The PDK used here is IHP SG13G2 with a modified .lib file: the timing, capacitance and power values were changed, while the .lef, .gds and wire RC files are unchanged. All results below are for the modified .lib, and differ from what the original PDK gives.

### src/rtl/mips_core.sv
// mips_core: single-cycle 32-bit MIPS integer core with PC, register file, decoder, ALU and next-PC logic.
// Optional feature macro: MIPS_LINK_JUMPS_EN adds jal/jr; without it both decode as nop.

module mips_regfile #(
  parameter int N         = 32,
  parameter int RegInBits = 5
) (
  input  logic                 clk,
  input  logic                 we,
  input  logic [RegInBits-1:0] ra1,
  input  logic [RegInBits-1:0] ra2,
  input  logic [RegInBits-1:0] wa,
  input  logic [N-1:0]         wd,
  output logic [N-1:0]         rd1,
  output logic [N-1:0]         rd2
);

  logic [N-1:0] registers [0:(2**RegInBits)-1];

  // No reset: contents survive reset and may be preloaded; r0 is never written.
  always_ff @(posedge clk) begin
    if (we && (wa != '0)) begin
      registers[wa] <= wd;
    end
  end

  assign rd1 = (ra1 == '0) ? '0 : registers[ra1];
  assign rd2 = (ra2 == '0) ? '0 : registers[ra2];

endmodule

module mips_core #(
  parameter int N         = 32,
  parameter int Pb        = 8,
  parameter int dmAddB    = 5,
  parameter int RegInBits = 5,
  parameter int saBits    = 5,
  parameter int ImmBits   = 16
) (
  input  logic              clk,
  input  logic              rst,
  input  logic [N-1:0]      ins,
  input  logic [N-1:0]      dm_q,
  output logic [Pb-1:0]     nxt_pc,
  output logic              dm_we,
  output logic              dm_re,
  output logic [dmAddB-1:0] dm_ad,
  output logic [N-1:0]      dm_d
);

  localparam logic [5:0] OP_RTYPE = 6'h00;
  localparam logic [5:0] OP_J     = 6'h02;
  localparam logic [5:0] OP_BEQ   = 6'h04;
  localparam logic [5:0] OP_BNE   = 6'h05;
  localparam logic [5:0] OP_ADDI  = 6'h08;
  localparam logic [5:0] OP_SLTI  = 6'h0A;
  localparam logic [5:0] OP_ANDI  = 6'h0C;
  localparam logic [5:0] OP_ORI   = 6'h0D;
  localparam logic [5:0] OP_LW    = 6'h23;
  localparam logic [5:0] OP_SW    = 6'h2B;

  localparam logic [5:0] FN_SLL = 6'h00;
  localparam logic [5:0] FN_SRL = 6'h02;
  localparam logic [5:0] FN_ADD = 6'h20;
  localparam logic [5:0] FN_SUB = 6'h22;
  localparam logic [5:0] FN_AND = 6'h24;
  localparam logic [5:0] FN_OR  = 6'h25;
  localparam logic [5:0] FN_SLT = 6'h2A;

`ifdef MIPS_LINK_JUMPS_EN
  localparam logic [5:0] OP_JAL = 6'h03;
  localparam logic [5:0] FN_JR  = 6'h08;
`endif

  typedef enum logic [2:0] {
    ALU_ADD,
    ALU_SUB,
    ALU_AND,
    ALU_OR,
    ALU_SLT,
    ALU_SLL,
    ALU_SRL
  } alu_op_e;

  logic [5:0]           op;
  logic [5:0]           funct;
  logic [RegInBits-1:0] rs_a;
  logic [RegInBits-1:0] rt_a;
  logic [RegInBits-1:0] rd_a;
  logic [saBits-1:0]    sa;
  logic [ImmBits-1:0]   imm;

  assign op    = ins[31:26];
  assign rs_a  = ins[25:21];
  assign rt_a  = ins[20:16];
  assign rd_a  = ins[15:11];
  assign sa    = ins[10:6];
  assign funct = ins[5:0];
  assign imm   = ins[ImmBits-1:0];

  logic    reg_we;
  logic    wa_sel_rt;
  logic    use_imm;
  logic    imm_zext;
  logic    mem_rd;
  logic    mem_wr;
  logic    br_eq;
  logic    br_ne;
  logic    jump;
  logic    jump_reg;
  logic    link;
  alu_op_e alu_op;

  always_comb begin
    reg_we    = 1'b0;
    wa_sel_rt = 1'b0;
    use_imm   = 1'b0;
    imm_zext  = 1'b0;
    mem_rd    = 1'b0;
    mem_wr    = 1'b0;
    br_eq     = 1'b0;
    br_ne     = 1'b0;
    jump      = 1'b0;
    jump_reg  = 1'b0;
    link      = 1'b0;
    alu_op    = ALU_ADD;
    case (op)
      OP_RTYPE: begin
        case (funct)
          FN_ADD: begin reg_we = 1'b1; alu_op = ALU_ADD; end
          FN_SUB: begin reg_we = 1'b1; alu_op = ALU_SUB; end
          FN_AND: begin reg_we = 1'b1; alu_op = ALU_AND; end
          FN_OR:  begin reg_we = 1'b1; alu_op = ALU_OR;  end
          FN_SLT: begin reg_we = 1'b1; alu_op = ALU_SLT; end
          FN_SLL: begin reg_we = 1'b1; alu_op = ALU_SLL; end
          FN_SRL: begin reg_we = 1'b1; alu_op = ALU_SRL; end
`ifdef MIPS_LINK_JUMPS_EN
          FN_JR:  jump_reg = 1'b1;
`endif
          default: ;
        endcase
      end
      OP_ADDI: begin reg_we = 1'b1; wa_sel_rt = 1'b1; use_imm = 1'b1; end
      OP_SLTI: begin reg_we = 1'b1; wa_sel_rt = 1'b1; use_imm = 1'b1; alu_op = ALU_SLT; end
      OP_ANDI: begin
        reg_we = 1'b1; wa_sel_rt = 1'b1; use_imm = 1'b1; imm_zext = 1'b1; alu_op = ALU_AND;
      end
      OP_ORI: begin
        reg_we = 1'b1; wa_sel_rt = 1'b1; use_imm = 1'b1; imm_zext = 1'b1; alu_op = ALU_OR;
      end
      OP_LW:  begin reg_we = 1'b1; wa_sel_rt = 1'b1; use_imm = 1'b1; mem_rd = 1'b1; end
      OP_SW:  begin use_imm = 1'b1; mem_wr = 1'b1; end
      OP_BEQ: br_eq = 1'b1;
      OP_BNE: br_ne = 1'b1;
      OP_J:   jump = 1'b1;
`ifdef MIPS_LINK_JUMPS_EN
      OP_JAL: begin jump = 1'b1; link = 1'b1; reg_we = 1'b1; end
`endif
      default: ;
    endcase
  end

  logic [N-1:0]         rs_val;
  logic [N-1:0]         rt_val;
  logic [N-1:0]         wb_data;
  logic [RegInBits-1:0] wa;

  assign wa = link ? '1 : (wa_sel_rt ? rt_a : rd_a);

  mips_regfile #(
    .N         (N),
    .RegInBits (RegInBits)
  ) rf (
    .clk (clk),
    .we  (reg_we & rst),
    .ra1 (rs_a),
    .ra2 (rt_a),
    .wa  (wa),
    .wd  (wb_data),
    .rd1 (rs_val),
    .rd2 (rt_val)
  );

  logic [N-1:0] imm_ext;
  logic [N-1:0] alu_b;
  logic [N-1:0] alu_result;

  assign imm_ext = imm_zext ? {{(N-ImmBits){1'b0}}, imm}
                            : {{(N-ImmBits){imm[ImmBits-1]}}, imm};
  assign alu_b   = use_imm ? imm_ext : rt_val;

  // Shifts act on rt (alu_b for R-type) by the instruction's sa field.
  always_comb begin
    alu_result = '0;
    case (alu_op)
      ALU_ADD: alu_result = rs_val + alu_b;
      ALU_SUB: alu_result = rs_val - alu_b;
      ALU_AND: alu_result = rs_val & alu_b;
      ALU_OR:  alu_result = rs_val | alu_b;
      ALU_SLT: alu_result = {{(N-1){1'b0}}, ($signed(rs_val) < $signed(alu_b))};
      ALU_SLL: alu_result = alu_b << sa;
      ALU_SRL: alu_result = alu_b >> sa;
      default: alu_result = '0;
    endcase
  end

  logic [Pb-1:0] pc_q;
  logic [Pb-1:0] pc_d;
  logic [Pb-1:0] pc_plus1;
  logic [Pb-1:0] branch_target;
  logic          operands_equal;

  assign pc_plus1       = pc_q + 1'b1;
  assign branch_target  = pc_plus1 + imm[Pb-1:0];
  assign operands_equal = (rs_val == rt_val);

  always_comb begin
    if (mem_rd) begin
      wb_data = dm_q;
    end else if (link) begin
      wb_data = {{(N-Pb){1'b0}}, pc_plus1};
    end else begin
      wb_data = alu_result;
    end
  end

  always_comb begin
    pc_d = pc_plus1;
    if (jump) begin
      pc_d = ins[Pb-1:0];
    end else if (jump_reg) begin
      pc_d = rs_val[Pb-1:0];
    end else if ((br_eq && operands_equal) || (br_ne && !operands_equal)) begin
      pc_d = branch_target;
    end
  end

  always_ff @(posedge clk or negedge rst) begin
    if (!rst) begin
      pc_q <= '0;
    end else begin
      pc_q <= pc_d;
    end
  end

  assign nxt_pc = pc_q;
  assign dm_we  = mem_wr & rst;
  assign dm_re  = mem_rd & rst;
  assign dm_ad  = alu_result[dmAddB+1:2];
  assign dm_d   = rt_val;

endmodule

### config.mk
export PLATFORM = ihp-sg13g2
export DESIGN_NAME = mips_core
export DESIGN_NICKNAME = d
export VERILOG_FILES = /design/src/rtl/mips_core.sv
export SDC_FILE = /design/constraint.sdc
export NUM_CORES = 2
export LEC_CHECK = 0
export ABC_AREA = 0
export BUFFER_PORTS_ARGS = -buffer_cell sg13g2_buf_2
export CORE_MARGIN = 20
export CORE_UTILIZATION = 44
export DETAILED_ROUTE_END_ITERATION = 10
export HOLD_SLACK_MARGIN = 0.12
export LIB_FILES = /design/modified/sg13g2_stdcell_typ_1p20V_25C.lib
export PLACE_DENSITY_LB_ADDON = 0.08
export SETUP_SLACK_MARGIN = 0.4
export SLEW_MARGIN = 0
export SYNTH_ARGS = -nofsm -noshare
export SYNTH_HDL_FRONTEND = slang
export SYNTH_SLANG_ARGS = --single-unit
### constraint.sdc
create_clock -name clk -period 9 [get_ports clk]
set_input_delay 1.8 -clock clk [delete_from_list [all_inputs] [get_ports clk]]
set_output_delay 1.8 -clock clk [all_outputs]
set_load 0.03 [all_outputs]
### ihp-sg13g2_excerpts/config.mk
# Some lines of ihp-sg13g2/config.mk
# A value set with ?= is a default, which the design's own settings replace.
export DONT_USE_CELLS += \
sg13g2_lgcp_1 \
sg13g2_sighold \
sg13g2_slgcp_1 \
sg13g2_dfrbp_2
export CORE_MARGIN ?= 17.5
export PLACE_DENSITY ?= 0.65
export MIN_ROUTING_LAYER    ?= Metal2
export MAX_ROUTING_LAYER    ?= Metal5
### ihp-sg13g2_excerpts/tech.lef
# Some lines of ihp-sg13g2/lef/sg13g2_tech.lef
LAYER Metal2
  TYPE ROUTING ;
  DIRECTION VERTICAL ;
  PITCH 0.48 ;
  WIDTH 0.20 ;
END Metal2
LAYER Metal3
  TYPE ROUTING ;
  DIRECTION HORIZONTAL ;
  PITCH 0.42 ;
  WIDTH 0.20 ;
END Metal3
LAYER Metal4
  TYPE ROUTING ;
  DIRECTION VERTICAL ;
  PITCH 0.48 ;
  WIDTH 0.20 ;
END Metal4
LAYER Metal5
  TYPE ROUTING ;
  DIRECTION HORIZONTAL ;
  PITCH 0.42 ;
  WIDTH 0.20 ;
END Metal5
# Some lines of ihp-sg13g2/lef/sg13g2_stdcell.lef
SITE CoreSite
  CLASS CORE ;
  SIZE 0.48 BY 3.78 ;
END CoreSite
### ihp-sg13g2_excerpts/setRC.tcl
# Some lines of ihp-sg13g2/setRC.tcl
# Resistance in kohm and capacitance in pF, per um of wire. Final timing uses extracted values instead.
set_layer_rc -layer Metal2 -resistance 2.53519E-03 -capacitance 1.69121E-04
set_layer_rc -layer Metal3 -resistance 1.54329E-03 -capacitance 1.82832E-04
set_layer_rc -layer Metal4 -resistance 6.31424E-04 -capacitance 1.66454E-04
set_layer_rc -layer Metal5 -resistance 6.84051E-04 -capacitance 8.57431E-05
set_wire_rc -signal -resistance 2.07259E-03 -capacitance 1.73072E-04
set_wire_rc -clock -resistance 2.48603E-03 -capacitance 1.44812E-04
### ihp-sg13g2_excerpts/modified/cells.lib
/* modified .lib (not the original values) */
/* An excerpt, not the whole library; the values are the modified ones that the flow read. It holds,
   for a selection of cell families, the type with the most instances after synthesis. Some cells of
   the worst setup path after layout are included. Delay tables are given for some arcs of that
   path, cut to the rows and columns near its slews and loads. Where several tables fit an arc's
   edges, the slowest sets its delay; tables that set no delay on this path are left out. Further
   tables are examples, with their first few index points only. Other cells, attributes and tables
   are omitted. */
/* /design/modified/sg13g2_stdcell_typ_1p20V_25C.lib (modified) */
library (sg13g2_stdcell_typ_1p20V_25C) {
  delay_model : table_lookup;
  capacitive_load_unit (1,pf);
  leakage_power_unit : "1pW";
  time_unit : "1ns";
  voltage_unit : "1V";
  nom_voltage : 1.2;
  power_lut_template (POWER_7x7ds1) {
    variable_1 : input_transition_time;
    variable_2 : total_output_net_capacitance;
  }
  lu_table_template (TIMING_DELAY_7x7ds1) {
    variable_1 : input_net_transition;
    variable_2 : total_output_net_capacitance;
  }
  power_lut_template (passive_POWER_7x1ds1) {
    variable_1 : input_transition_time;
  }
  cell (sg13g2_a21oi_1) {
    area : 9.072;
    cell_leakage_power : 202.624;
    pin (Y) {
      direction : "output";
      function : "!((A1*A2)+B1)";
      max_capacitance : 0.3;
    }
    pin (A1) {
      direction : "input";
      capacitance : 0.00229058;
    }
    pin (A2) {
      direction : "input";
      capacitance : 0.00231761;
    }
    pin (B1) {
      direction : "input";
      capacitance : 0.0021875;
    }
  }
  cell (sg13g2_a22oi_1) {
    area : 10.8486;
    pin (Y) {
      direction : "output";
      function : "!((A1*A2)+(B1*B2))";
      max_capacitance : 0.3;
      timing () {
        related_pin : "B1";
        timing_sense : negative_unate;
        timing_type : combinational;
        when : "(A1 * !A2)";
        cell_rise (TIMING_DELAY_7x7ds1) {
          index_1 ("0.0186, 0.0966");
          index_2 ("0.0234, 0.039, 0.0648");
          values ( \
            "0.274463, 0.405255, 0.621203", \
            "0.326579, 0.457775, 0.674018" \
          );
        }
      }
    }
    pin (A1) {
      direction : "input";
      capacitance : 0.00235874;
    }
    pin (A2) {
      direction : "input";
      capacitance : 0.00235272;
    }
    pin (B1) {
      direction : "input";
      capacitance : 0.00230878;
    }
    pin (B2) {
      direction : "input";
      capacitance : 0.0022917;
    }
  }
  cell (sg13g2_and2_1) {
    area : 9.072;
    cell_leakage_power : 159.628;
    pin (X) {
      direction : "output";
      function : "(A*B)";
      max_capacitance : 0.3;
      timing () {
        related_pin : "A";
        timing_sense : positive_unate;
        timing_type : combinational;
        cell_rise (TIMING_DELAY_7x7ds1) {
          index_1 ("0.0186, 0.0966");
          index_2 ("0.001, 0.0234, 0.039");
          values ( \
            "0.102098, 0.208026, 0.275329", \
            "0.15167, 0.259097, 0.326283" \
          );
        }
      }
    }
    pin (A) {
      direction : "input";
      capacitance : 0.00200862;
    }
    pin (B) {
      direction : "input";
      capacitance : 0.00200353;
    }
  }
  cell (sg13g2_buf_1) {
    area : 7.2576;
    cell_leakage_power : 170.991;
    pin (X) {
      direction : "output";
      function : "A";
      max_capacitance : 0.3;
    }
    pin (A) {
      direction : "input";
      capacitance : 0.00174281;
    }
  }
  cell (sg13g2_buf_2) {
    area : 9.072;
    pin (X) {
      direction : "output";
      function : "A";
      max_capacitance : 0.6;
      timing () {
        related_pin : "A";
        timing_sense : positive_unate;
        timing_type : combinational;
        cell_rise (TIMING_DELAY_7x7ds1) {
          index_1 ("0.0186, 0.0966, 0.174, 0.3294");
          index_2 ("0.001, 0.0468, 0.078, 0.1296");
          values ( \
            "0.09027, 0.203185, 0.273647, 0.389488", \
            "0.150549, 0.265204, 0.335588, 0.451349", \
            "0.18955, 0.306591, 0.377083, 0.492987", \
            "0.245995, 0.369844, 0.439189, 0.554418" \
          );
        }
      }
    }
    pin (A) {
      direction : "input";
      capacitance : 0.00201683;
    }
  }
  cell (sg13g2_dfrbpq_1) {
    area : 48.9888;
    cell_leakage_power : 1174.19;
    pin (Q) {
      direction : "output";
      function : "IQ";
      max_capacitance : 0.3;
      timing () {
        related_pin : "CLK";
        timing_sense : non_unate;
        timing_type : rising_edge;
        cell_rise (TIMING_DELAY_7x7ds1) {
          index_1 ("0.0186, 0.0966");
          index_2 ("0.001, 0.0234");
          values ( \
            "0.217274, 0.307963", \
            "0.269497, 0.360986" \
          );
        }
      }
    }
    pin (CLK) {
      direction : "input";
      capacitance : 0.00216035;
      internal_power () {
        rise_power (passive_POWER_7x1ds1) {
          index_1 ("0.0186, 0.0966");
          values ( \
            "0.013698, 0.013219" \
          );
        }
      }
    }
    pin (D) {
      direction : "input";
      capacitance : 0.0011073;
    }
    pin (RESET_B) {
      direction : "input";
      capacitance : 0.00396759;
    }
    ff (IQ,IQN) {
      clear : "RESET_B'";
      clocked_on : "CLK";
      next_state : "D";
    }
  }
  cell (sg13g2_inv_1) {
    area : 5.4432;
    cell_leakage_power : 88.2045;
    pin (Y) {
      direction : "output";
      function : "!(A)";
      max_capacitance : 0.3;
      timing () {
        related_pin : "A";
        timing_sense : negative_unate;
        timing_type : combinational;
        cell_rise (TIMING_DELAY_7x7ds1) {
          index_1 ("0.0186, 0.0966");
          index_2 ("0.001, 0.0234, 0.039");
          values ( \
            "0.020976, 0.0865948, 0.1307", \
            "0.0406301, 0.129927, 0.175789" \
          );
        }
      }
    }
    pin (A) {
      direction : "input";
      capacitance : 0.0025807;
    }
  }
  cell (sg13g2_mux2_1) {
    area : 18.144;
    cell_leakage_power : 379.362;
    pin (X) {
      direction : "output";
      function : "(!S*A0)+(S*A1)";
      max_capacitance : 0.3;
      internal_power () {
        related_pin : "S";
        rise_power (POWER_7x7ds1) {
          index_1 ("0.0186, 0.0966, 0.174");
          index_2 ("0.001, 0.0234, 0.039");
          values ( \
            "0.0121629, 0.0126729, 0.0127097", \
            "0.0120405, 0.0125246, 0.0126029", \
            "0.0119987, 0.0123879, 0.0124705" \
          );
        }
      }
    }
    pin (A0) {
      direction : "input";
      capacitance : 0.00272494;
    }
    pin (A1) {
      direction : "input";
      capacitance : 0.00282692;
    }
    pin (S) {
      direction : "input";
      capacitance : 0.0049493;
    }
  }
  cell (sg13g2_mux4_1) {
    area : 38.1024;
    pin (X) {
      direction : "output";
      function : "(A0*(!S0*!S1))+(A1*(S0*!S1))+(A2*(!S0*S1))+(A3*(S0*S1))";
      max_capacitance : 0.3;
      timing () {
        related_pin : "S1";
        timing_sense : negative_unate;
        timing_type : combinational;
        when : "(A1 * !A3 * S0)";
        cell_fall (TIMING_DELAY_7x7ds1) {
          index_1 ("0.174, 0.3294, 0.6408");
          index_2 ("0.001, 0.0234, 0.039");
          values ( \
            "0.196426, 0.290207, 0.337106", \
            "0.232146, 0.326005, 0.372848", \
            "0.283256, 0.376944, 0.424027" \
          );
        }
      }
    }
    pin (A0) {
      direction : "input";
      capacitance : 0.00272675;
    }
    pin (A1) {
      direction : "input";
      capacitance : 0.00270455;
    }
    pin (A2) {
      direction : "input";
      capacitance : 0.00272543;
    }
    pin (A3) {
      direction : "input";
      capacitance : 0.00278595;
    }
    pin (S0) {
      direction : "input";
      capacitance : 0.0080838;
    }
    pin (S1) {
      direction : "input";
      capacitance : 0.00491769;
    }
  }
  cell (sg13g2_nand2_1) {
    area : 7.2576;
    cell_leakage_power : 89.3702;
    pin (Y) {
      direction : "output";
      function : "!(A*B)";
      max_capacitance : 0.3;
      timing () {
        related_pin : "B";
        timing_sense : negative_unate;
        timing_type : combinational;
        cell_fall (TIMING_DELAY_7x7ds1) {
          index_1 ("0.0186, 0.0966, 0.174, 0.3294, 0.6408");
          index_2 ("0.001, 0.0234");
          values ( \
            "0.0417225, 0.152528", \
            "0.0710363, 0.196421", \
            "0.0880257, 0.233667", \
            "0.109876, 0.294627", \
            "0.138903, 0.389481" \
          );
        }
      }
    }
    pin (A) {
      direction : "input";
      capacitance : 0.00277049;
    }
    pin (B) {
      direction : "input";
      capacitance : 0.002859;
    }
  }
  cell (sg13g2_nor2_1) {
    area : 7.2576;
    cell_leakage_power : 152.579;
    pin (Y) {
      direction : "output";
      function : "!(A+B)";
      max_capacitance : 0.3;
      timing () {
        related_pin : "B";
        timing_sense : negative_unate;
        timing_type : combinational;
        cell_rise (TIMING_DELAY_7x7ds1) {
          index_1 ("0.0966, 0.174, 0.3294, 0.6408");
          index_2 ("0.0234, 0.039");
          values ( \
            "0.184901, 0.266977", \
            "0.215169, 0.298415", \
            "0.268328, 0.360182", \
            "0.34822, 0.461749" \
          );
        }
      }
    }
    pin (A) {
      direction : "input";
      capacitance : 0.00240214;
    }
    pin (B) {
      direction : "input";
      capacitance : 0.00230606;
    }
  }
  cell (sg13g2_o21ai_1) {
    area : 9.072;
    cell_leakage_power : 227.952;
    pin (Y) {
      direction : "output";
      function : "!((A1+A2)*B1)";
      max_capacitance : 0.3;
      timing () {
        related_pin : "B1";
        timing_sense : negative_unate;
        timing_type : combinational;
        when : "(!A1 * A2)";
        cell_rise (TIMING_DELAY_7x7ds1) {
          index_1 ("0.0186, 0.0966, 0.174");
          index_2 ("0.001, 0.0234");
          values ( \
            "0.0288324, 0.114249", \
            "0.0549912, 0.161982", \
            "0.0687635, 0.201795" \
          );
        }
      }
      internal_power () {
        related_pin : "B1";
        rise_power (POWER_7x7ds1) {
          index_1 ("0.0186, 0.0966");
          index_2 ("0.001, 0.0234, 0.039");
          values ( \
            "0.00132913, 0.00173218, 0.0017262", \
            "0.00120876, 0.00154695, 0.00157753" \
          );
        }
      }
    }
    pin (A1) {
      direction : "input";
      capacitance : 0.00300068;
    }
    pin (A2) {
      direction : "input";
      capacitance : 0.00297313;
    }
    pin (B1) {
      direction : "input";
      capacitance : 0.00285657;
    }
  }
  cell (sg13g2_or2_1) {
    area : 9.072;
    cell_leakage_power : 199.917;
    pin (X) {
      direction : "output";
      function : "(A+B)";
      max_capacitance : 0.3;
      timing () {
        related_pin : "A";
        timing_sense : positive_unate;
        timing_type : combinational;
        cell_rise (TIMING_DELAY_7x7ds1) {
          index_1 ("0.0186, 0.0966, 0.174");
          index_2 ("0.001, 0.0234, 0.039");
          values ( \
            "0.060876, 0.132128, 0.179036", \
            "0.101013, 0.17283, 0.219795", \
            "0.126897, 0.199653, 0.246574" \
          );
        }
      }
    }
    pin (A) {
      direction : "input";
      capacitance : 0.00185156;
    }
    pin (B) {
      direction : "input";
      capacitance : 0.00172284;
    }
  }
  cell (sg13g2_tiehi) {
    area : 7.2576;
    cell_leakage_power : 84.1958;
    pin (L_HI) {
      direction : "output";
      function : "1";
    }
  }
  cell (sg13g2_xnor2_1) {
    area : 14.5152;
    cell_leakage_power : 331.104;
    pin (Y) {
      direction : "output";
      function : "!(A^B)";
      max_capacitance : 0.3;
      timing () {
        related_pin : "A";
        timing_sense : non_unate;
        timing_type : combinational;
        cell_rise (TIMING_DELAY_7x7ds1) {
          index_1 ("0.0186, 0.0966, 0.174");
          index_2 ("0.001, 0.0234, 0.039");
          values ( \
            "0.0859458, 0.294536, 0.436628", \
            "0.129462, 0.345361, 0.488029", \
            "0.156495, 0.38926, 0.53316" \
          );
        }
      }
    }
    pin (A) {
      direction : "input";
      capacitance : 0.00444121;
    }
    pin (B) {
      direction : "input";
      capacitance : 0.00401976;
    }
  }
}
(results with the modified .lib)
Word-level counts from Yosys, hierarchy flattened
Memories as Yosys holds them, arrays and structs flattened.
Cells that the tools add are included.
{"block": "word_totals", "regBits": 8, "mem_bits_rw": 1024, "input_bits": 66, "out_inout_bits": 47, "word_cells": 74, "mem_count": 1}
{"block": "op_classes", "addsub": 4, "magnitude_cmp": 1, "n_eq_ne": 22, "shifts": 2, "muxes": 23, "bitwise_logic": 5, "n_reduce_logical": 15}
{"name": "rf.registers", "words": 32, "word_bits": 32, "read_ports": 2, "rd_clocked_by_memory_dff": 0, "write_ports": 1, "line": "18", "text": "logic [N-1:0] registers [0:(2**RegInBits)-1];"}
{"op": "one-hot mux 32 bit (7 select lines)", "count": 1}
{"op": "two-way mux 32 bit", "count": 5}
{"op": "equality test 6 bit, second input constant", "count": 7}
{"op": "adder 32 bit", "count": 1}
{"op": "bitwise AND 32 bit", "count": 1}
{"op": "equality test 32 bit", "count": 1}
{"op": "less-than comparator 32 bit", "count": 1}
{"op": "OR 32 bit", "count": 1}
{"op": "left shift 32 x 5 -> 32 bit", "count": 1}
{"op": ">> shifter 32 x 5 -> 32 bit", "count": 1}
{"op": "subtractor 32 bit", "count": 1}
{"op": "equality test 6 x 4 -> 1 bit, second input constant", "count": 4}
{"op": "one-hot mux 3 bit (6 select lines)", "count": 1}
{"op": "two-way mux 8 bit", "count": 2}
{"op": "equality test 6 x 2 -> 1 bit, second input constant", "count": 2}
{"op": "equality test 6 x 3 -> 1 bit, second input constant", "count": 2}
{"op": "zero test 6 bit", "count": 2}
{"op": "one-hot mux 3 bit (4 select lines)", "count": 1}
{"op": "two-way mux 1 bit", "count": 11}
{"op": "zero test 5 bit", "count": 2}
{"op": "equality test 3 bit, second input constant", "count": 3}
{"op": "adder 8 x 1 -> 8 bit, second input constant", "count": 1}
{"op": "adder 8 bit", "count": 1}
{"op": "OR reduction 7 bit", "count": 1}
{"op": "13 further kinds", "count": 18}

Longest topological paths before layout
{"block": "logic_depth", "depth_word": 8, "ltp_mapped": 32, "mapped_depth_nobuf": 19}

Cells and area by module
A second synthesis with hierarchy kept.
{"block": "unflattened", "cells_unflattened": 5592, "hier_area_um2": 119509.7}
{"module": "mips_regfile", "n_inst": 1, "cells_per_inst": 3789, "area_each_um2": 100960.8, "seq_area_each_um2": 48596.9}
{"module": "mips_core", "n_inst": 1, "cells_per_inst": 1803, "area_each_um2": 18548.9, "seq_area_each_um2": 391.9}

Worst setup path after synthesis
OpenSTA, ideal clock, no wires.
{"block": "synth_path", "path_kind": "input-to-output", "start": "input ins[18]", "end": "output dm_ad[2]", "t_arrival_ns": 5.479, "t_required_ns": 7.200, "slack_ns": 1.721, "cell_stages": 22, "n_path_buf": 10, "cell_sequence": "buf_8 -> buf_16 -> buf_8 -> buf_8 -> buf_8 -> buf_16 -> buf_8 -> buf_8 -> buf_4 -> mux4_1 -> mux2_1 -> mux4_1 -> a21oi_2 -> buf_8 -> a21oi_1 -> nand2b_1 -> o21ai_1 -> nor2_1 -> a21oi_1 -> a21oi_1 -> a221oi_1 -> o21ai_1"}
{"block": "synth_via", "elab_chain_cells": 5, "word_cells_on_any_way": 11, "classes_between": "2 x add/sub; 2 x shift; 3 x mux; 2 x bitwise; 1 x reduce/logical; 1 x memory"}
{"element": "start, declared", "line": "42", "text": "input logic [N-1:0] ins,"}
{"element": "memory read (32 x 32 bit) or zero test 5 bit (tied branches)"}
{"element": "two-way mux 32 bit (*)", "line": "28", "text": "assign rd2 = (ra2 == '0) ? '0 : registers[ra2];"}
{"element": "via dm_d[26]", "line": "48", "text": "output logic [N-1:0] dm_d"}
{"element": "two-way mux 32 bit (*)", "line": "190", "text": "assign alu_b = use_imm ? imm_ext : rt_val;"}
{"element": ">> shifter 32 x 5 -> 32 bit or left shift 32 x 5 -> 32 bit (tied branches)", "line": "202, 201"}
{"element": "one-hot mux 32 bit (7 select lines) (*)", "line": "195", "text": "case (alu_op)"}
{"element": "end, declared", "line": "47", "text": "output logic [dmAddB-1:0] dm_ad,"}
Mark *: on every way through the listed nets, which the timed path passes. The rest lies on a longest branch.

Final worst setup path
{"block": "layout_path", "start": "input ins[17]", "end": "output dm_ad[1]"}
{"block": "layout_via", "elab_chain_cells": 5, "word_cells_on_any_way": 11, "classes_between": "2 x add/sub; 2 x shift; 3 x mux; 2 x bitwise; 1 x reduce/logical; 1 x memory"}
{"element": "memory read (32 x 32 bit) or zero test 5 bit (tied branches)"}
{"element": "two-way mux 32 bit (*)", "line": "28"}
{"element": "two-way mux 32 bit (*)", "line": "190"}
{"element": "subtractor 32 bit (tied with other cells)", "line": "197", "text": "ALU_SUB: alu_result = rs_val - alu_b;"}
{"element": "one-hot mux 32 bit (7 select lines) (*)", "line": "195"}
Every way passes the cells marked *; elsewhere a longest branch is shown, timed or not.

The excerpt's cells in the synthesized netlist
{"cell_type": "mux2_1", "count": 1106, "area_um2": 20067.3}
{"cell_type": "dfrbpq_1", "count": 1000, "area_um2": 48988.8}
{"cell_type": "nand2_1", "count": 601, "area_um2": 4361.8}
{"cell_type": "o21ai_1", "count": 541, "area_um2": 4908.0}
{"cell_type": "mux4_1", "count": 368, "area_um2": 14021.7}
{"cell_type": "buf_1", "count": 261, "area_um2": 1894.2}
{"cell_type": "nor2_1", "count": 234, "area_um2": 1698.3}
{"cell_type": "a21oi_1", "count": 219, "area_um2": 1986.8}
{"cell_type": "a22oi_1", "count": 171, "area_um2": 1855.1}
{"cell_type": "buf_2", "count": 167, "area_um2": 1515.0}
{"cell_type": "inv_1", "count": 91, "area_um2": 495.3}
{"cell_type": "and2_1", "count": 79, "area_um2": 716.7}
{"cell_type": "xnor2_1", "count": 65, "area_um2": 943.5}
{"cell_type": "or2_1", "count": 32, "area_um2": 290.3}
{"cell_type": "tiehi", "count": 1, "area_um2": 7.3}
{"cell_type": "types not in the excerpt (29)", "count": 1090, "area_um2": 16402.2}
{"cell_type": "all cells", "count": 6026, "area_um2": 120152.2}

Slew, load and delay along the final worst setup path
Extracted parasitics: loads include the wires, and delays are computed at the effective capacitance, not at the whole load.
{"block": "layout_path_start", "path_kind": "input-to-output", "input_arrival_ns": 1.8000}
{"cell_type": "buf_2", "arc": "A -> X", "edge_in_out": "rise -> rise", "input_wire_delay_ns": 0.0001, "input_slew_ns": 0.0001, "output_load_pF": 0.0922, "arc_delay_ns": 0.2889, "out_arrival_ns": 2.0889}
{"cell_type": "buf_2", "arc": "A -> X", "edge_in_out": "rise -> rise", "input_wire_delay_ns": 0.0050, "input_slew_ns": 0.3113, "output_load_pF": 0.0153, "arc_delay_ns": 0.2777, "out_arrival_ns": 2.3716}
{"cell_type": "buf_2", "arc": "A -> X", "edge_in_out": "rise -> rise", "input_wire_delay_ns": 0.0001, "input_slew_ns": 0.0832, "output_load_pF": 0.0902, "arc_delay_ns": 0.3473, "out_arrival_ns": 2.7190}
{"cell_type": "buf_1", "arc": "A -> X", "edge_in_out": "rise -> rise", "input_wire_delay_ns": 0.0095, "input_slew_ns": 0.3052, "output_load_pF": 0.0476, "arc_delay_ns": 0.4263, "out_arrival_ns": 3.1549}
{"cell_type": "buf_2", "arc": "A -> X", "edge_in_out": "rise -> rise", "input_wire_delay_ns": 0.0003, "input_slew_ns": 0.3212, "output_load_pF": 0.0506, "arc_delay_ns": 0.3743, "out_arrival_ns": 3.5295}
{"cell_type": "mux4_1", "arc": "S1 -> X", "edge_in_out": "rise -> fall", "input_wire_delay_ns": 0.0011, "input_slew_ns": 0.1807, "output_load_pF": 0.0044, "arc_delay_ns": 0.2122, "out_arrival_ns": 3.7428}
{"cell_type": "mux2_1", "arc": "A0 -> X", "edge_in_out": "fall -> fall", "input_wire_delay_ns": 0.0000, "input_slew_ns": 0.0546, "output_load_pF": 0.0141, "arc_delay_ns": 0.1866, "out_arrival_ns": 3.9293}
{"cell_type": "a22oi_1", "arc": "B1 -> Y", "edge_in_out": "fall -> rise", "input_wire_delay_ns": 0.0003, "input_slew_ns": 0.0802, "output_load_pF": 0.0240, "arc_delay_ns": 0.3200, "out_arrival_ns": 4.2496}
{"cell_type": "a21oi_2", "arc": "A2 -> Y", "edge_in_out": "rise -> fall", "input_wire_delay_ns": 0.0007, "input_slew_ns": 0.3665, "output_load_pF": 0.0248, "arc_delay_ns": 0.2839, "out_arrival_ns": 4.5342}
{"cell_type": "nor2_1", "arc": "B -> Y", "edge_in_out": "fall -> rise", "input_wire_delay_ns": 0.0009, "input_slew_ns": 0.2089, "output_load_pF": 0.0272, "arc_delay_ns": 0.2474, "out_arrival_ns": 4.7824}
{"cell_type": "buf_1", "arc": "A -> X", "edge_in_out": "rise -> rise", "input_wire_delay_ns": 0.0006, "input_slew_ns": 0.2289, "output_load_pF": 0.0124, "arc_delay_ns": 0.2393, "out_arrival_ns": 5.0223}
{"cell_type": "nand2_1", "arc": "B -> Y", "edge_in_out": "rise -> fall", "input_wire_delay_ns": 0.0001, "input_slew_ns": 0.1019, "output_load_pF": 0.0063, "arc_delay_ns": 0.1022, "out_arrival_ns": 5.1246}
{"cell_type": "o21ai_1", "arc": "B1 -> Y", "edge_in_out": "fall -> rise", "input_wire_delay_ns": 0.0000, "input_slew_ns": 0.1165, "output_load_pF": 0.0085, "arc_delay_ns": 0.0964, "out_arrival_ns": 5.2210}
{"cell_type": "nor2_1", "arc": "B -> Y", "edge_in_out": "rise -> fall", "input_wire_delay_ns": 0.0001, "input_slew_ns": 0.1546, "output_load_pF": 0.0024, "arc_delay_ns": 0.0525, "out_arrival_ns": 5.2736}
{"cell_type": "a21oi_1", "arc": "B1 -> Y", "edge_in_out": "fall -> rise", "input_wire_delay_ns": 0.0000, "input_slew_ns": 0.0505, "output_load_pF": 0.0127, "arc_delay_ns": 0.1837, "out_arrival_ns": 5.4573}
{"cell_type": "nand2_1", "arc": "B -> Y", "edge_in_out": "rise -> fall", "input_wire_delay_ns": 0.0002, "input_slew_ns": 0.1992, "output_load_pF": 0.0036, "arc_delay_ns": 0.1095, "out_arrival_ns": 5.5670}
{"cell_type": "o21ai_1", "arc": "B1 -> Y", "edge_in_out": "fall -> rise", "input_wire_delay_ns": 0.0000, "input_slew_ns": 0.0855, "output_load_pF": 0.0193, "arc_delay_ns": 0.1360, "out_arrival_ns": 5.7030}
{"cell_type": "o21ai_1", "arc": "A2 -> Y", "edge_in_out": "rise -> fall", "input_wire_delay_ns": 0.0002, "input_slew_ns": 0.2557, "output_load_pF": 0.0130, "arc_delay_ns": 0.1734, "out_arrival_ns": 5.8767}
{"cell_type": "nand2_1", "arc": "B -> Y", "edge_in_out": "fall -> rise", "input_wire_delay_ns": 0.0002, "input_slew_ns": 0.1286, "output_load_pF": 0.0098, "arc_delay_ns": 0.1109, "out_arrival_ns": 5.9878}
{"cell_type": "nand3_1", "arc": "B -> Y", "edge_in_out": "rise -> fall", "input_wire_delay_ns": 0.0002, "input_slew_ns": 0.1123, "output_load_pF": 0.0252, "arc_delay_ns": 0.2855, "out_arrival_ns": 6.2735}
{"cell_type": "buf_2", "arc": "A -> X", "edge_in_out": "fall -> fall", "input_wire_delay_ns": 0.0009, "input_slew_ns": 0.2883, "output_load_pF": 0.0333, "arc_delay_ns": 0.3120, "out_arrival_ns": 6.5865}
{"block": "layout_path_end", "t_arrival_ns": 6.5869, "t_required_ns": 7.2000, "slack_ns": 0.6131}

(results with the modified .lib)
==> impl_metrics.ini <==
[grt]
first_global_vias = 51800
grt_pass1_wl_mm = 474
grt_max_degree = 17
grt_util_all_layers_pct = 13.6
antenna_found_initial = 4
overflow = 0

[cells_and_area]
final_nets = 7506
multi_input_area_um2 = 59000
fin_util_pct = 48.8
stdcell_count = 7441
ff_latch_area_um2 = 49000
area_delta_synth_final_pct = 9.83
fillers = 15300
antennaDiodeCount = 0
drive_above_1_share_pct = 7.14

[sta]
slew_violations = 0
min_period_ns = 8.39
hold_viol_final = 0
rsz0062_at_grt = yes
fmax_ghz = 0.119
finalSetupViolCount = 0
worst_pin_slew_ns = 1.15
fin_ws_ns = 0.613
fin_crit_sh_pct = 93.2
drv_fanout = 1
hold_ws_ns = 0.401
slew_headroom_pct = 54.0
fin_skew_ns = 0.0280

[drt]
drt_iter0_drc = 3723
wl_metal4_mm = 17.6
routed_wl_mm = 345
dr_wl_metal3_mm = 166
ant_nets = 0
firstDrtPassIters = 5
wl_per_cell_um = 46.4
drc = 0
drt-metal2-wl_mm = 161
top_layer_used = Metal5
vias_per_cell = 6.98
num_vias = 52000

[critical_path]
cp.required_ns = 7.20
critical_path.startpoint = ins[17]
regToRegSetupSlack_ns = 2.98
critPathCaptureType = output pin
r2r_cells = 21
timing.rr.start = rf.registers[11][11]
rr_endpoint = rf.registers[26][20]
critPathKind = in -> out
crit_path_max_fanout = 8
setup.worst_path.start_class = input port
arrival_ns = 6.59

[die]
die_h_um = 563
die_x_um = 563
taps = 0
io-pin-count = 113
core_region_area_um2 = 270000
die_area_um2 = 316000
num_rows = 137
start_util_pct = 44.4

[yosys]
synthCells = 6026
ys_types = 44
netlist_top_cells_area = dfrbpq_1 41%, mux2_1 17%, mux4_1 12%
ys_ff_latch = 1000
syn_avg_cell_area_um2 = 19.9
synth_warnings = 2
synth.top_cell.area_share_pct = 40.8
seq_area_frac_synth_pct = 40.8
synth.largest_area_cell = dfrbpq_1
syn_area_um2 = 120000
ys.flop_type = dfrbpq_1

[cts]
path_clk_slew_ns = 0.04
insertion_delay_ns = 0.71
cts_tree = done
cts.sinks = 1000
cts_root_buf = buf_16
cts_max_path_buffers = 4
cts_buffers = 174
ctsHtreeMaxLevel = 5

[worst_hold_path]
min-delay-start = rf.registers[19][31]
holdPathStages = 2
hold_class = reg -> reg
min_to = rf.registers[19][31]

[run_status]
run_status = finished with violations
violations = max-fanout violations

[placement]
dp_cells = 7252
dp_slack_ns = -0.246
place.gp.congestion = 0.557
io_buffers = 112
dpl.hpwl_mm = 275

[power_and_ir_drop]
power.total_w = 0.0131
p_leak_nw = 14100
power.density_nw_per_um2 = 99.2
max-vdd-ir-drop_uv = 2790

[job]
max_cap_violations = 0
## metrics by stage
step	TNS [ns]	instance area, µm²
after floorplan	0	127000
after global placement	-9.17	124000
after detailed placement	-9.56	124000
after CTS	0	132000
after global routing	0	132000
final	0	132000
## worst max path at each step
stage                      endpoint  slack (ns)  depth (start not counted)
2_1_floorplan              dm_ad[2]        1.72                         22
3_3_place_gp   rf.registers[26][30]       -0.23                         26
4_1_cts                    dm_ad[2]        0.42                         21
6_report                   dm_ad[1]        0.61                         21
3_5_place_dp   rf.registers[26][20]       -0.25                         25
5_1_grt                    dm_ad[3]        0.35                         21
## worst max-delay path, stage by stage
cell,delay [ns]
buf_2,0.29
buf_2,0.28
buf_2,0.35
buf_1,0.43
buf_2,0.37
mux4_1,0.21
mux2_1,0.19
a22oi_1,0.32
a21oi_2,0.28
nor2_1,0.25
buf_1,0.24
nand2_1,0.10
o21ai_1,0.10
nor2_1,0.05
a21oi_1,0.18
nand2_1,0.11
o21ai_1,0.14
o21ai_1,0.17
nand2_1,0.11
nand3_1,0.29
buf_2,0.31
## layout make-up
cell class	instances	area share, %
multi-input combinational	4127	44.7
sequential	1000	37.1
timing repair buffer	1049	6.26
clock buffer	177	6.08
tie	992	5.46
inverter	96	0.406
## cell families after synthesis
logic type                count (synthesis)  share of synthesized area (%)
xor gates and xnor gates                 89                           1.08
buffers and inverters                   898                           10.2
muxes                                  1474                           28.4
and+or+nand+nor                        1439                           10.1
DFF                                    1000                           40.8
other                                     1                        0.00604
AOI/OAI and AO/OA                      1125                           9.54
## flip-flops by register name, summed over array words and instances (netlist names)
| signal | flops |
|---|---|
| rf.registers | 992 |
| nxt_pc | 8 |
## cell usage after synthesis (9+ instances only)
cell type	count
nand3b_1	13
nor3_1	52
and3_1	16
and2_1	79
dfrbpq_1	1000
and4_1	22
a21oi_2	21
buf_8	208
buf_16	31
a21oi_1	219
nor2_1	234
a221oi_1	109
nand2_1	601
buf_4	135
nand4_1	44
or2_1	32
nand2b_1	114
o21ai_1	541
buf_1	261
a21o_1	60
nand3_1	111
mux4_1	368
nor4_1	16
inv_1	91
xnor2_1	65
nor2b_1	64
or3_1	9
a22oi_1	171
xor2_1	24
buf_2	167
mux2_1	1106
## per-layer routing
| metal | vias up | GRT usage (%) |
|---|---|---|
| Metal3 | 1840 | 23.8 |
| Metal1 | 24800 | - |
| Metal4 | 78 | 0.599 |
| Metal2 | 25300 | 30.6 |
| Metal5 | - | 0.0138 |
## where the power goes
part	switching [W]	internal [W]	total [W]
Combinational	0.000803	0.000710	0.00151
Sequential	0.0000928	0.00774	0.00784
Clock	0.00127	0.00245	0.00374
## timing repair
action,in CTS,in global routing
gates resized for setup,2,34
gates cloned,0,0
hold buffers,0,0
pin swaps,0,4
endpoints found under the setup margin,2,62
setup buffers,1,11
hold endpoints to repair,0,0
## cell usage in the layout (no fill, tap or decap), types with 4 or more instances in the layout
master / count
nor4_2: 8
a21o_2: 4
a21oi_2: 22
and3_1: 16
buf_8: 7
and2_1: 79
nand2b_1: 114
nor2b_1: 64
nor2_1: 232
nand4_1: 44
and4_1: 22
a221oi_1: 109
mux4_1: 368
o21ai_1: 541
a21oi_1: 218
tiehi: 992
or2_1: 32
inv_1: 91
a22oi_1: 171
or3_1: 9
buf_1: 753
a21o_1: 60
nor3_1: 52
nand2_1: 600
nand3b_1: 13
mux2_1: 1106
xnor2_1: 65
dfrbpq_1: 1000
xor2_1: 24
buf_2: 288
nor2_2: 4
buf_16: 177
or4_1: 8
nor4_1: 16
nand2_2: 7
nand3_1: 111
inv_2: 4
Power figures use the tool's default switching activity.
